$ cat src/rtl/branch_resolve.sv
// EX-stage branch/jump resolution: evaluates the branch condition, issues a registered
// one-cycle redirect, squashes the two younger pipeline slots, and keeps saturating statistics.
module branch_resolve #(
  parameter int CNT_W = 16
) (
  input  logic             clk,
  input  logic             rst,
  input  logic             stall_e,
  input  logic             valid_e,
  input  logic             branch_e,
  input  logic             jump_e,
  input  logic             jalr_e,
  input  logic [2:0]       funct3_e,
  input  logic             Z,
  input  logic             N,
  input  logic             V,
  input  logic             C,
  input  logic [31:0]      result_e,
  input  logic [31:0]      pc_e,
  input  logic [31:0]      imm_e,
  output logic             pc_src,
  output logic [31:0]      pc_target,
  output logic             flush_d,
  output logic             flush_e,
  output logic             illegal_br,
  output logic [CNT_W-1:0] taken_cnt,
  output logic [CNT_W-1:0] resolved_cnt
);

  localparam logic [1:0] IDLE = 2'd0;
  localparam logic [1:0] SQ1  = 2'd1;
  localparam logic [1:0] SQ2  = 2'd2;

  function automatic logic [CNT_W-1:0] sat_inc(input logic [CNT_W-1:0] val);
    return (&val) ? val : val + CNT_W'(1);
  endfunction

  function automatic logic br_cond(input logic [2:0] f3, input logic z, input logic n,
                                   input logic v, input logic c);
    logic res;
    case (f3)
      3'b000:  res = z;
      3'b001:  res = ~z;
      3'b100:  res = n ^ v;
      3'b101:  res = ~(n ^ v);
      3'b110:  res = ~c;
      3'b111:  res = c;
      default: res = 1'b0;
    endcase
    return res;
  endfunction

  function automatic logic br_reserved(input logic [2:0] f3);
    return (f3 == 3'b010) || (f3 == 3'b011);
  endfunction

  logic [1:0]       state_q, state_d;
  logic             pc_src_q, pc_src_d;
  logic [31:0]      pc_target_q, pc_target_d;
  logic             flush_d_q, flush_d_d;
  logic             flush_e_q, flush_e_d;
  logic             illegal_br_q, illegal_br_d;
  logic [CNT_W-1:0] taken_cnt_q, taken_cnt_d;
  logic [CNT_W-1:0] resolved_cnt_q, resolved_cnt_d;

  logic             eval;
  logic             taken;
  logic             illegal;
  logic signed [31:0] pc_s;
  logic signed [31:0] imm_s;
  logic [31:0]      rel_target;
  logic [31:0]      target;

  // Wrong-path instructions arriving during SQ1/SQ2 never reach eval.
  assign eval    = (state_q == IDLE) && valid_e && !stall_e && (branch_e || jump_e);
  assign taken   = jump_e || (branch_e && br_cond(funct3_e, Z, N, V, C));
  assign illegal = branch_e && !jump_e && br_reserved(funct3_e);

  assign pc_s       = signed'(pc_e);
  assign imm_s      = signed'(imm_e);
  assign rel_target = unsigned'(pc_s + imm_s);
  assign target     = (jump_e && jalr_e) ? (result_e & ~32'h1) : rel_target;

  always_comb begin
    state_d        = state_q;
    pc_src_d       = pc_src_q;
    pc_target_d    = pc_target_q;
    flush_d_d      = flush_d_q;
    flush_e_d      = flush_e_q;
    illegal_br_d   = illegal_br_q;
    taken_cnt_d    = taken_cnt_q;
    resolved_cnt_d = resolved_cnt_q;
    if (!stall_e) begin
      illegal_br_d = 1'b0;
      case (state_q)
        IDLE: begin
          pc_src_d  = 1'b0;
          flush_d_d = 1'b0;
          flush_e_d = 1'b0;
          if (eval) begin
            resolved_cnt_d = sat_inc(resolved_cnt_q);
            illegal_br_d   = illegal;
            if (taken) begin
              state_d     = SQ1;
              pc_src_d    = 1'b1;
              pc_target_d = target;
              flush_d_d   = 1'b1;
              flush_e_d   = 1'b1;
              taken_cnt_d = sat_inc(taken_cnt_q);
            end
          end
        end
        SQ1: begin
          state_d   = SQ2;
          pc_src_d  = 1'b0;
          flush_d_d = 1'b1;
          flush_e_d = 1'b1;
        end
        SQ2: begin
          state_d   = IDLE;
          pc_src_d  = 1'b0;
          flush_d_d = 1'b0;
          flush_e_d = 1'b0;
        end
        default: begin
          state_d   = IDLE;
          pc_src_d  = 1'b0;
          flush_d_d = 1'b0;
          flush_e_d = 1'b0;
        end
      endcase
    end
  end

  // Reset wins over stall and abandons any pending redirect.
  always_ff @(posedge clk) begin
    if (rst) begin
      state_q        <= IDLE;
      pc_src_q       <= 1'b0;
      pc_target_q    <= 32'h0;
      flush_d_q      <= 1'b0;
      flush_e_q      <= 1'b0;
      illegal_br_q   <= 1'b0;
      taken_cnt_q    <= '0;
      resolved_cnt_q <= '0;
    end else begin
      state_q        <= state_d;
      pc_src_q       <= pc_src_d;
      pc_target_q    <= pc_target_d;
      flush_d_q      <= flush_d_d;
      flush_e_q      <= flush_e_d;
      illegal_br_q   <= illegal_br_d;
      taken_cnt_q    <= taken_cnt_d;
      resolved_cnt_q <= resolved_cnt_d;
    end
  end

  assign pc_src       = pc_src_q;
  assign pc_target    = pc_target_q;
  assign flush_d      = flush_d_q;
  assign flush_e      = flush_e_q;
  assign illegal_br   = illegal_br_q;
  assign taken_cnt    = taken_cnt_q;
  assign resolved_cnt = resolved_cnt_q;

endmodule

$ cat config.mk
export PLATFORM = ihp-sg13g2
export DESIGN_NAME = branch_resolve
export DESIGN_NICKNAME = d
export VERILOG_FILES = /design/src/rtl/branch_resolve.sv
export SDC_FILE = /design/constraint.sdc
export NUM_CORES = 1
export LEC_CHECK = 0
export BUFFER_PORTS_ARGS = -buffer_cell sg13g2_buf_1
export CAP_MARGIN = 15
export CORE_ASPECT_RATIO = 0.8
export CORE_UTILIZATION = 49
export DETAILED_ROUTE_END_ITERATION = 8
export HOLD_SLACK_MARGIN = 0.05
export PLACE_DENSITY_LB_ADDON = 0.12
export SLEW_MARGIN = 40
export SYNTH_ARGS = -nofsm -noshare
export SYNTH_HDL_FRONTEND = slang
export SYNTH_SLANG_ARGS = --single-unit
export TNS_END_PERCENT = 1
$ cat constraint.sdc
create_clock -name clk -period 1.85 [get_ports clk]
set_clock_uncertainty 0.15 [all_clocks]
set_input_delay 0.0925 -clock clk [delete_from_list [all_inputs] [get_ports clk]]
set_output_delay 0.0925 -clock clk [all_outputs]
set_load 0.05 [all_outputs]
**Word level (Yosys, flattened, before mapping)**

Index checks and enable logic that the tools add are counted.

- Add/subtract/negate cells: 3
- Equal/unequal tests: 10
- Mux-type cells: 11
- Bitwise operators: 7
- Reduce and logical (&&, ||, !) cells: 20

Operators by type and width:

| cell | count |
|---|---|
| $add A16 B1 Y16 const B | 2 |
| $add A32 B32 Y32 | 1 |
| $mux W32 | 1 |
| $reduce_and A16 Y1 | 2 |
| $eq A3 B3 Y1 const B | 4 |
| $reduce_and A4 Y1 | 2 |
| $logic_and A1 B1 Y1 | 7 |
| $eq A3 B2 Y1 const B | 2 |
| $not A1 Y1 | 6 |
| $pmux W1 S6 | 1 |
| $mux W1 | 5 |
| $reduce_and A5 Y1 | 1 |
| $mux W2 | 2 |
| $ne A2 B2 Y1 const B | 2 |
| $pmux W2 S2 | 1 |
| $eq A3 B1 Y1 const B | 1 |
| $logic_not A3 Y1 | 1 |
| $logic_or A1 B1 Y1 | 3 |
| $reduce_and A3 Y1 | 1 |
| $eq A2 B1 Y1 const B | 1 |
| $logic_not A1 Y1 | 2 |
| $logic_not A2 Y1 | 1 |
| $pmux W1 S2 | 1 |
| $xor A1 B1 Y1 | 1 |

- Register bits: 69
- Bits of input ports: 110

**Logic depth before layout (Yosys ltp)**

Gate-level depths: netlist (run 1).

- Depth in word-level cells: 8
- Depth in mapped cells: 14

**Worst setup path before layout (run 1)**

OpenSTA, ideal clock, no wires.

- Kind: input to register
- Start: input port imm_e[1]
- End: register pc_target_q[23] (netlist: pc_target[23])
- Library setup time: 124 ps
- Arrival: 1,613 ps
- Slack: -37 ps
- Stages on the path: 12
- Path through: a22oi_1 o21ai_1 a21o_1 a21o_1 a221oi_1 a22oi_1 o21ai_1 a21oi_2 or3_1 mux2_1 a221oi_1 nor2_1

- Cells in the longest elaborated chain, start to end: 2

RTL lines:

| item | RTL line | source |
|---|---|---|
| from (decl) | 20 | `input logic [31:0] imm_e,` |
| $add A32 B32 Y32 | 81 | `assign rel_target = unsigned'(pc_s + imm_s);` |
| $mux W32 | 82 | `assign target = (jump_e && jalr_e) ? (result_e & ~32'h1) : rel_target;` |
| to (signal assigned) | 149 | `pc_target_q <= pc_target_d;` |
| to (decl) | 59 | `logic [31:0] pc_target_q, pc_target_d;` |

Every way passes these cells.
A chain may end at the register's enable or synchronous reset.

**Final worst setup path (run 1)**

- Start: input port pc_e[10]
- End: register pc_target_q[10] (netlist: pc_target[10])

- Cells in the longest elaborated chain, start to end: 2

RTL lines:

| item | RTL line | source |
|---|---|---|
| from (decl) | 19 | `input logic [31:0] pc_e,` |
| $add A32 B32 Y32 | 81 |  |
| $mux W32 | 82 |  |

Every way passes these cells.

==> results of run 1 <==
## report_power, final
group | internal, W | switching [W] | total, W
logic | 0.000408 | 0.000503 | 0.000911
registers | 0.00208 | 0.0000207 | 0.00211
clock network | 0.00131 | 0.000530 | 0.00184
total | 0.00380 | 0.00105 | 0.00485
## through the flow
step / hold WS [ns] / cells / setup TNS [ns] / instance area, um2 / setup slack (ns)
final: 0.0699 / 1144 / -0.0851 / 14000 / -0.0530
after detailed placement: 0.140 / 1019 / -2.52 / 11700 / -0.225
after global placement: 0.137 / 1019 / -1.87 / 11700 / -0.170
after CTS: 0.0590 / 1100 / 0 / 13400 / 0.0590
after floorplan: 0.0539 / 743 / -0.0713 / 9810 / -0.0299
after global routing: 0.0933 / 1144 / -0.815 / 14000 / -0.202
## cells by family (layout without fill, tap and decap cells)
kind of cell | Yosys count | in the layout
other | 1 | 69
buffers and inverters | 55 | 456
flip-flops | 69 | 69
multiplexers | 2 | 2
AND/OR/NAND/NOR | 301 | 301
AO/OA/AOI/OAI | 159 | 159
XOR/XNOR | 88 | 88
## registers in the layout, summed over array words and instances, names as in the netlist
register	count
pc_src	1
flush_e	1
pc_target	32
state_q	2
resolved_cnt	16
illegal_br	1
taken_cnt	16
## timing repair
action	4_1_cts	5_1_grt
setup buffers	2	45
resized for setup	0	40
hold endpoints to repair	40	0
endpoints found under the setup margin	2	17
hold buffers	51	0
pin swaps	0	27
## final cells by class
type,instances,area share [%]
flip-flops and latches,69,24.1
inverters,15,0.582
clock buffers,17,5.34
repair buffers,413,26.7
multi-input cells,550,39.3
clock inverters,11,0.427
tie cells,69,3.57
## Yosys cell counts
cell type  count
inv_1         15
a21o_1         9
a221oi_1      16
tiehi          1
o21ai_1       61
dfrbpq_1      69
a22oi_1        5
nor2b_1       11
or4_1          1
nor3_1        24
and4_1         3
nand2b_1       7
nor4_1        12
and3_1         6
or2_1          6
mux2_1         2
buf_2          5
buf_1         26
nor2_1       103
or3_1          4
nand3b_1       1
nand3_1       20
buf_8          8
buf_4          1
xor2_1        42
nand4_1        8
nand2_1       77
and2_1        14
nor2b_2        1
a21o_2         1
or2_2          3
xnor2_1       46
a21oi_1       66
a21oi_2        1
## worst paths after layout
path | start | to | slack, ns | cells after the start
worst max-delay path | pc_e[10] | pc_target[10] | -0.05 | 24
worst min-delay path | pc_e[22] | pc_target[22] | 0.07 | 5
worst max register to register | state_q[1] | resolved_cnt[13] | 0.10 | 10
worst min register to register | pc_target[20] | pc_target[20] | 0.15 | 2
## worst max-delay path, delay by kind of cell
family	cells	cell delay, ns
compound gates	2	0.19
xor+xnor	2	0.20
buf+inv	19	1.35
simple gates	1	0.08
## routing by layer
layer | GRT usage, % | share of wire, % | vias up
Metal5 | 0 | 0.066 | -
Metal4 | 0.0625 | 6.9 | 3
Metal1 | - | - | 3222
Metal3 | 16.3 | 41 | 265
Metal2 | 29.3 | 52 | 2753
==> run_results.csv, run 1 <==
group,metric,value,unit
run_status,status,"complete, but fails checks",
run_status,violations,"max-fanout violations, negative setup slack",
timing,period_needed,1.90,ns
logic_synthesis,yosysTopAreaCellShare,36.3,%
worst_hold_path,hold_class,"in2reg",
logic_synthesis,synth-compound-area-share,17.0,%
final_layout,final_common_cell,"buf_1",
logic_synthesis,synthXorXnorAreaFrac,13.7,%
worst_setup_path,cp_max_fo,4,
logic_synthesis,synthTopCellsByArea,"dfrbpq_1 36%, nor2_1 8.0%, xnor2_1 7.2%",
logic_synthesis,yosysTopAreaCell,"dfrbpq_1",
pwr,p_leak,383,nW
global_routing,grt_max_degree,17,
placed_design,port_buffers,176,
clock_network,clock_latency,0.29,ns
final_layout,final_layout_size_suffix_gt1_share,5.33,%
timing,tightestPinTransition,0.302,ns
detailed_routing,first_pass_iters,4,
logic_synthesis,ys_ff_latch,69,
detailed_routing,num_vias,6243,
logic_synthesis,synth.distinct_cells,34,
detailed_routing,drt_wl_total,25900,um
logic_synthesis,yosys_warnings,1,
timing,rsz0062_at_grt,"yes",
detailed_routing,drc,0,
detailed_routing,wl_metal3,10700,um
global_routing,grt_antenna_before_repair,0,
timing,slew_viol_final,0,
clock_network,clk_pin_slew_worst_paths,0.03,ns
global_routing,grt_pass1_wl,38100,um
die,die_area,29900,um2
timing,hold_viol,0,
worst_setup_path,critical-path-top-cell-by-count,"buf_1",
worst_setup_path,worstSetupPathType,"in2reg",
logic_synthesis,synth-seq-area-share,36.3,%
die,coreArea,18600,um2
detailed_routing,drt_iter0_markers,390,
detailed_routing,wl_metal2,13400,um
global_routing,overflow,0,
logic_synthesis,syn_area,9310,um2
worst_setup_path,cp_cell_sequence,"buf_8, xor2_1, buf_1, buf_1, buf_1, buf_1, buf_1, buf_1, buf_1, buf_1, buf_1, buf_1, buf_1, buf_1, buf_1, buf_1, buf_1, buf_1, buf_1, buf_1, xor2_1, o21ai_1, nand2_1, a21oi_1",
global_routing,grtUsageTotal,11.0,%
clock_network,cts.htree.levels,4,
detailed_routing,routed_via_density,5.46,
global_routing,grt_pass1_vias,5975,
final_layout,n_antenna_cell,0,
final_layout,fin_nets,1245,
worst_setup_path,cp_slowest_cell,"xor2_1",
worst_setup_path,cp_slowest_stage_delay,0.12,ns
logic_synthesis,synth_comb_area_leader,"simple AND/OR/NAND/NOR gates",
die,start_util,50.1,%
logic_synthesis,synth.area.mux_share,0.390,%
clock_network,clockBufferDepth,2,
detailed_routing,post_drt_wl_per_cell,22.6,um
clock_network,clockRootBuffer,"buf_8",
timing,fmax,525,MHz
final_layout,multi_input_area,5520,um2
final_layout,final_cell_mix,"339 x buf_1, 103 x nor2_1, 74 x nand2_1, 69 x dfrbpq_1, 69 x tiehi",
die,die_h,158,um
pwr,power_density,346,nW/um2
pwr,p_total,0.00485,W
timing,drv_fanout,1,
die,taps,0,
worst_setup_path,setup.worst_path.start_class,"input port",
worst_setup_path,worstPathRequired,1.86,ns
logic_synthesis,syn_area_per_cell,13.8,um2
final_layout,nFillCells,851,
timing,setup_violations,2,
flow_run,cap_violations,0,
final_layout,area.growth.synth_to_final,50.7,%
worst_setup_path,arrival,1.91,ns
detailed_routing,wl_metal4,1790,um
die,rows,32,
placed_design,dp_hpwl,19400,um
clock_network,cts_num_sinks,69,
clock_network,cts_made_buffers,17,
final_layout,register_area,3380,um2
timing,period_share,103,%
worst_setup_path,worstSetupEndpointType,"register",
final_layout,utilization,75.6,%
die,die_w,189,um
placed_design,place.gp.congestion,0.582,
timing,relSlewSlack,88.0,%
clock_network,cts_tree,"done",
die,ios,178,
logic_synthesis,synthSimpleGateAreaFrac,27.0,%
logic_synthesis,syn-instance-count,675,
detailed_routing,final_antenna_net_count,0,
timing,fin_ws,-0.0530,ns
pwr,ir_drop,6.35,mV
No activity file was read; power rests on OpenSTA's default activity.
==> run 2: changes to the inputs <==
Settings changed: SKIP_CTS_REPAIR_TIMING from default to 1.
==> run 2 against run 1 <==
Against the previous run:
- clock power is essentially flat
- count of clock-buffer cells in the layout did not move
- first-iteration DRC count fell by 19%
- the flow still finishes with violations (max-fanout violations, negative setup slack)
- non-clock buffer count down 12
==> run_results.csv, run 2 (synthesis gave the netlist of run 1 again) <==
group,metric,value,unit
final_layout,largest_reg_flops,32,
placed_design,port_buffers,176,
worst_setup_path,worstSetupPathType,"in2reg",
timing,period_needed,1.97,ns
worst_hold_path,hold_class,"in2reg",
timing,hold_slack,0.0334,ns
die,taps,0,
worst_setup_path,cp_max_fo,4,
detailed_routing,routed_via_density,5.46,
worst_setup_path,critical-path-top-cell-by-count,"buf_1",
clock_network,clock_latency,0.29,ns
worst_setup_path,worstSetupEndpointType,"register",
placed_design,dpl_worst_slack,-0.225,ns
detailed_routing,num_vias,6186,
placed_design,dp_hpwl,19400,um
flow_run,cap_violations,0,
timing,fin_ws,-0.116,ns
clock_network,cts_made_buffers,17,
global_routing,grt_pass1_wl,36300,um
pwr,ir_drop,6.35,mV
pwr,power_density,349,nW/um2
worst_setup_path,setup.worst_path.start_class,"input port",
placed_design,place.gp.congestion,0.582,
timing,setup_violations,2,
global_routing,grt_max_degree,17,
worst_hold_path,hold_start,"pc_e[17]",
final_layout,n_antenna_cell,0,
run_status,status,"complete, but fails checks",
clock_network,clk_pin_slew_worst_paths,0.03,ns
global_routing,overflow,0,
detailed_routing,drc,0,
worst_setup_path,arrival,1.97,ns
detailed_routing,first_pass_iters,4,
global_routing,grt_pass1_vias,5758,
detailed_routing,drt_wl_total,25600,um
timing,period_share,106,%
run_status,violations,"max-fanout violations, negative setup slack",
timing,relSlewSlack,85.5,%
worst_hold_path,holdPathStages,5,
detailed_routing,drt_iter0_markers,314,
die,die_w,189,um
detailed_routing,final_antenna_net_count,0,
timing,tightestPinTransition,0.363,ns
clock_network,clockBufferDepth,2,
global_routing,grt_antenna_before_repair,0,
clock_network,cts.htree.levels,4,
detailed_routing,post_drt_wl_per_cell,22.6,um
clock_network,cts_num_sinks,69,
worst_setup_path,r2r_cells,10,
final_layout,final_common_cell,"buf_1",
worst_hold_path,min_to,"pc_target[17]",
final_layout,final_cell_mix,"335 x buf_1, 102 x nor2_1, 76 x nand2_1, 69 x dfrbpq_1, 69 x tiehi",
die,ios,178,
timing,drv_fanout,1,
worst_setup_path,reg2reg_slack,0.06,ns
global_routing,grtUsageTotal,10.5,%
worst_setup_path,r2r-start,"state_q[1]",
die,die_h,158,um
pwr,p_leak,392,nW
worst_setup_path,worstPathRequired,1.86,ns
worst_setup_path,cp_slowest_cell,"xor2_1",
die,coreArea,18600,um2
timing,slew_viol_final,0,
clock_network,clockRootBuffer,"buf_8",
worst_setup_path,cp_cell_sequence,"buf_8, xor2_1, buf_1, buf_1, buf_1, buf_1, buf_1, buf_1, buf_1, buf_1, buf_1, buf_1, buf_1, buf_1, buf_1, buf_1, buf_1, buf_1, buf_1, buf_1, xor2_1, o21ai_1, nand2_1, a21oi_1",
final_layout,nFillCells,864,
die,start_util,50.1,%
timing,rsz0062_at_grt,"yes",
worst_setup_path,rr_endpoint,"resolved_cnt[13]",
timing,hold_viol,0,
final_layout,final_layout_size_suffix_gt1_share,5.04,%
clock_network,cts_tree,"done",
final_layout,area.growth.synth_to_final,48.4,%
timing,fmax,509,MHz
die,rows,32,
worst_setup_path,cp_slowest_stage_delay,0.12,ns
die,die_area,29900,um2
final_layout,fin_nets,1233,
run 2: cell types whose count changed in the layout (fill, tap and decap cells not counted):
cell and delta:
nand2_1 +2, nand2_2 -2, buf_1 -4, dlygate4sd3_1 -9, buf_2 +2, buf_8 -1, nor3_2 -4, nor2_2 +1
nor3_1 +4, nor2_1 -1
run 2: how the worst max path moves through the flow:
stage / cells past startpoint / to / slack, ns / start
after floorplan: 12 / pc_target[23] / -0.03 / imm_e[1]
after global placement: 14 / pc_target[23] / -0.17 / imm_e[1]
after detailed placement: 14 / pc_target[30] / -0.23 / imm_e[5]
after CTS: 9 / taken_cnt[13] / -0.03 / state_q[1]
after global routing: 24 / pc_target[10] / -0.24 / imm_e[10]
final: 24 / pc_target[10] / -0.12 / pc_e[10]
run 2: cell type report:
class / count / area (um2) / share of cell area [%]
Multi-Input combinational cell: 550 / 5490 / 39.7
Timing Repair Buffer: 401 / 3570 / 25.8
Sequential cell: 69 / 3380 / 24.5
Clock buffer: 17 / 749 / 5.42
Tie cell: 69 / 501 / 3.62
Inverter: 15 / 81.6 / 0.591
Clock inverter: 11 / 59.9 / 0.433
run 2: through the flow:
stage	total power, W	util, %	std cells	TNS (ns)	area, um2
3_5_place_dp	0.00286	63.0	1019	-2.52	11700
3_3_place_gp	0.00284	63.0	1019	-1.87	11700
6_report	0.00483	74.4	1132	-0.200	13800
2_1_floorplan	0.00260	-	743	-0.0713	9810
4_1_cts	0.00471	67.4	1047	-0.0495	12500
5_1_grt	0.00501	74.4	1132	-0.774	13800
run 2: layer usage:
| metal | up-vias | share of wire, % | track usage (%) | wire length (um) |
|---|---|---|---|---|
| Metal3 | 223 | 41 | 16.0 | 10600 |
| Metal5 | - | 0 | 0 | 0 |
| Metal1 | 3195 | - | - | - |
| Metal4 | 0 | 6.1 | 0.0938 | 1560 |
| Metal2 | 2768 | 52 | 27.3 | 13400 |
run 2: report_power, final:
part / internal (W) / total [W] / switching [W]
combinational: 0.000389 / 0.000887 / 0.000498
clock: 0.00131 / 0.00184 / 0.000529
sequential: 0.00208 / 0.00211 / 0.0000210
total: 0.00378 / 0.00483 / 0.00105
run 2: critical path, delay by kind of cell:
| kind | cells | cell delay (ns) |
|---|---|---|
| and+or+nand+nor | 1 | 0.08 |
| AOI/OAI and AO/OA | 2 | 0.18 |
| xor gates and xnor gates | 2 | 0.21 |
| buffers and inverters | 19 | 1.41 |
==> run 3: changes to the inputs <==
Settings changed: CORE_MARGIN from default to 30, GPL_ROUTABILITY_DRIVEN from default to 0.
==> run 3 against run 2 <==
Against the previous run:
- global-route usage shrank 1.8 points
- register-to-register slack gained 0.11 ns
- the run ends with max-fanout violations unresolved
- total power shrank 1.2%
- clock power is essentially flat
- largest cell class unchanged
- count of clock-buffer cells in the layout is the same
==> run_results.csv, run 3 (synthesis gave the netlist of run 1 again) <==
group,metric,value,unit
run_status,status,"complete, but fails checks",
run_status,violations,"max-fanout violations",
placed_design,dpl_worst_slack,-0.332,ns
worst_setup_path,setup.worst_path.start_class,"input port",
worst_setup_path,worstPathRequired,1.87,ns
timing,fin_ws,0.00888,ns
worst_hold_path,holdPathStages,6,
die,start_util,50.1,%
pwr,power_density,356,nW/um2
final_layout,utilization,72.1,%
flow_run,cap_violations,0,
timing,fmax,543,MHz
timing,slew_viol_final,0,
pwr,p_leak,405,nW
die,die_area,39300,um2
die,coreArea,18600,um2
timing,period_share,99.5,%
final_layout,final_cell_mix,"299 x buf_1, 102 x nor2_1, 76 x nand2_1, 69 x dfrbpq_1, 69 x tiehi",
pwr,combinationalPowerShare,17.4,%
timing,rsz0062_at_grt,"yes",
final_layout,n_antenna_cell,0,
worst_hold_path,hold_class,"in2reg",
final_layout,nFillCells,926,
pwr,intPower,0.00375,W
detailed_routing,drc,0,
final_layout,fin_nets,1190,
die,rows,32,
detailed_routing,drt_iter0_markers,410,
clock_network,clockRootBuffer,"buf_8",
pwr,p_sw,0.00102,W
detailed_routing,final_antenna_net_count,0,
final_layout,register_area,3380,um2
die,taps,0,
die,die_h,183,um
pwr,seqPwrFrac,44.1,%
pwr,swShare,21.5,%
final_layout,multi_input_area,5480,um2
worst_setup_path,r2r_cells,9,
worst_setup_path,reg2reg_slack,0.17,ns
timing,drv_fanout,1,
worst_setup_path,startpoint,"imm_e[14]",
placed_design,port_buffers,176,
detailed_routing,routed_via_density,5.37,
die,ios,178,
detailed_routing,post_drt_wl_per_cell,24.6,um
timing,setup_violations,0,
clock_network,clk_pin_slew_worst_paths,0.03,ns
final_layout,final_layout_size_suffix_gt1_share,4.68,%
clock_network,clockBufferDepth,2,
global_routing,overflow,0,
timing,relSlewSlack,86.1,%
die,die_w,214,um
timing,period_needed,1.84,ns
global_routing,grt_max_degree,17,
worst_setup_path,worstSetupEndpointType,"register",
clock_network,cts_tree,"done",
clock_network,clock_latency,0.29,ns
final_layout,final_common_cell,"buf_1",
detailed_routing,num_vias,5846,
final_layout,largest_reg_flops,32,
worst_hold_path,hold_start,"jalr_e",
placed_design,dp_hpwl,22000,um
timing,hold_viol,0,
global_routing,grt_pass1_vias,5668,
pwr,ir_drop,8.33,mV
worst_setup_path,cp_max_fo,4,
final_layout,area.growth.synth_to_final,43.7,%
timing,tightestPinTransition,0.349,ns
pwr,p_clk_share,38.5,%
worst_setup_path,r2r-start,"state_q[0]",
worst_setup_path,rr_endpoint,"resolved_cnt[12]",
detailed_routing,drt_wl_total,26800,um
clock_network,cts_made_buffers,17,
global_routing,grtUsageTotal,8.63,%
worst_hold_path,min_to,"pc_target[31]",
worst_setup_path,worstSetupPathType,"in2reg",
worst_setup_path,arrival,1.86,ns
global_routing,grt_pass1_wl,38600,um
clock_network,cts.htree.levels,4,
global_routing,grt_antenna_before_repair,0,
detailed_routing,first_pass_iters,5,
clock_network,cts_num_sinks,69,
-- run 3: cell count changes in the layout (fill, tap and decap cells not counted), sizes merged --
cell  change
buf      -43
-- run 3: worst max path at each step --
| stage | slack (ns) | to | cells past startpoint |
|---|---|---|---|
| 2_1_floorplan | -0.03 | pc_target[23] | 12 |
| 3_3_place_gp | -0.20 | pc_target[23] | 13 |
| 3_5_place_dp | -0.33 | pc_target[30] | 13 |
| 4_1_cts | -0.04 | pc_target[30] | 13 |
| 5_1_grt | -0.16 | pc_target[21] | 13 |
| 6_report | 0.009 | pc_target[21] | 13 |
-- run 3: stage by stage --
| step | area, um2 | setup TNS, ns | total power (W) | hold WS, ns | instances |
|---|---|---|---|---|---|
| floorplan | 9810 | -0.0713 | 0.00260 | 0.0539 | 743 |
| global placement | 11700 | -2.38 | 0.00283 | 0.131 | 1015 |
| detailed placement | 11700 | -4.17 | 0.00285 | 0.139 | 1015 |
| CTS | 12500 | -0.0616 | 0.00471 | -0.184 | 1043 |
| global route | 13400 | -1.16 | 0.00495 | 0.0513 | 1089 |
| finish | 13400 | 0 | 0.00477 | 0.0264 | 1089 |
-- run 3: per-layer routing --
layer	track usage, %	vias to the layer above	wire, um
Metal2	21.2	2577	14400
Metal5	0	-	0
Metal3	14.0	159	11600
Metal1	-	3110	-
Metal4	0.0445	0	884
-- run 3: critical path: stages --
cell and delay, ns:
buf_8 0.05, xor2_1 0.14, nand3_1 0.18, nor4_2 0.19, a221oi_1 0.18, buf_1 0.11
a221oi_1 0.27, nor3_1 0.11, o21ai_1 0.11, nand3_1 0.10, xnor2_1 0.12, o21ai_1 0.11
a21oi_1 0.08
-- run 3: power groups by stage --
stage               clock [W]  sequential (W)  combinational, W
finish                0.00184         0.00210          0.000832
global route          0.00193         0.00211          0.000911
CTS                   0.00187         0.00210          0.000738
detailed placement          0         0.00212          0.000733
global placement            0         0.00212          0.000712
floorplan                   0         0.00219          0.000405
-- run 3: area by class of cell --
| cell class | count | area share, % |
|---|---|---|
| Sequential cell | 69 | 25.3 |
| Timing Repair Buffer | 358 | 23.4 |
| Tie cell | 69 | 3.74 |
| Clock buffer | 17 | 5.60 |
| Multi-Input combinational cell | 550 | 41.0 |
| Inverter | 15 | 0.610 |
| Clock inverter | 11 | 0.447 |
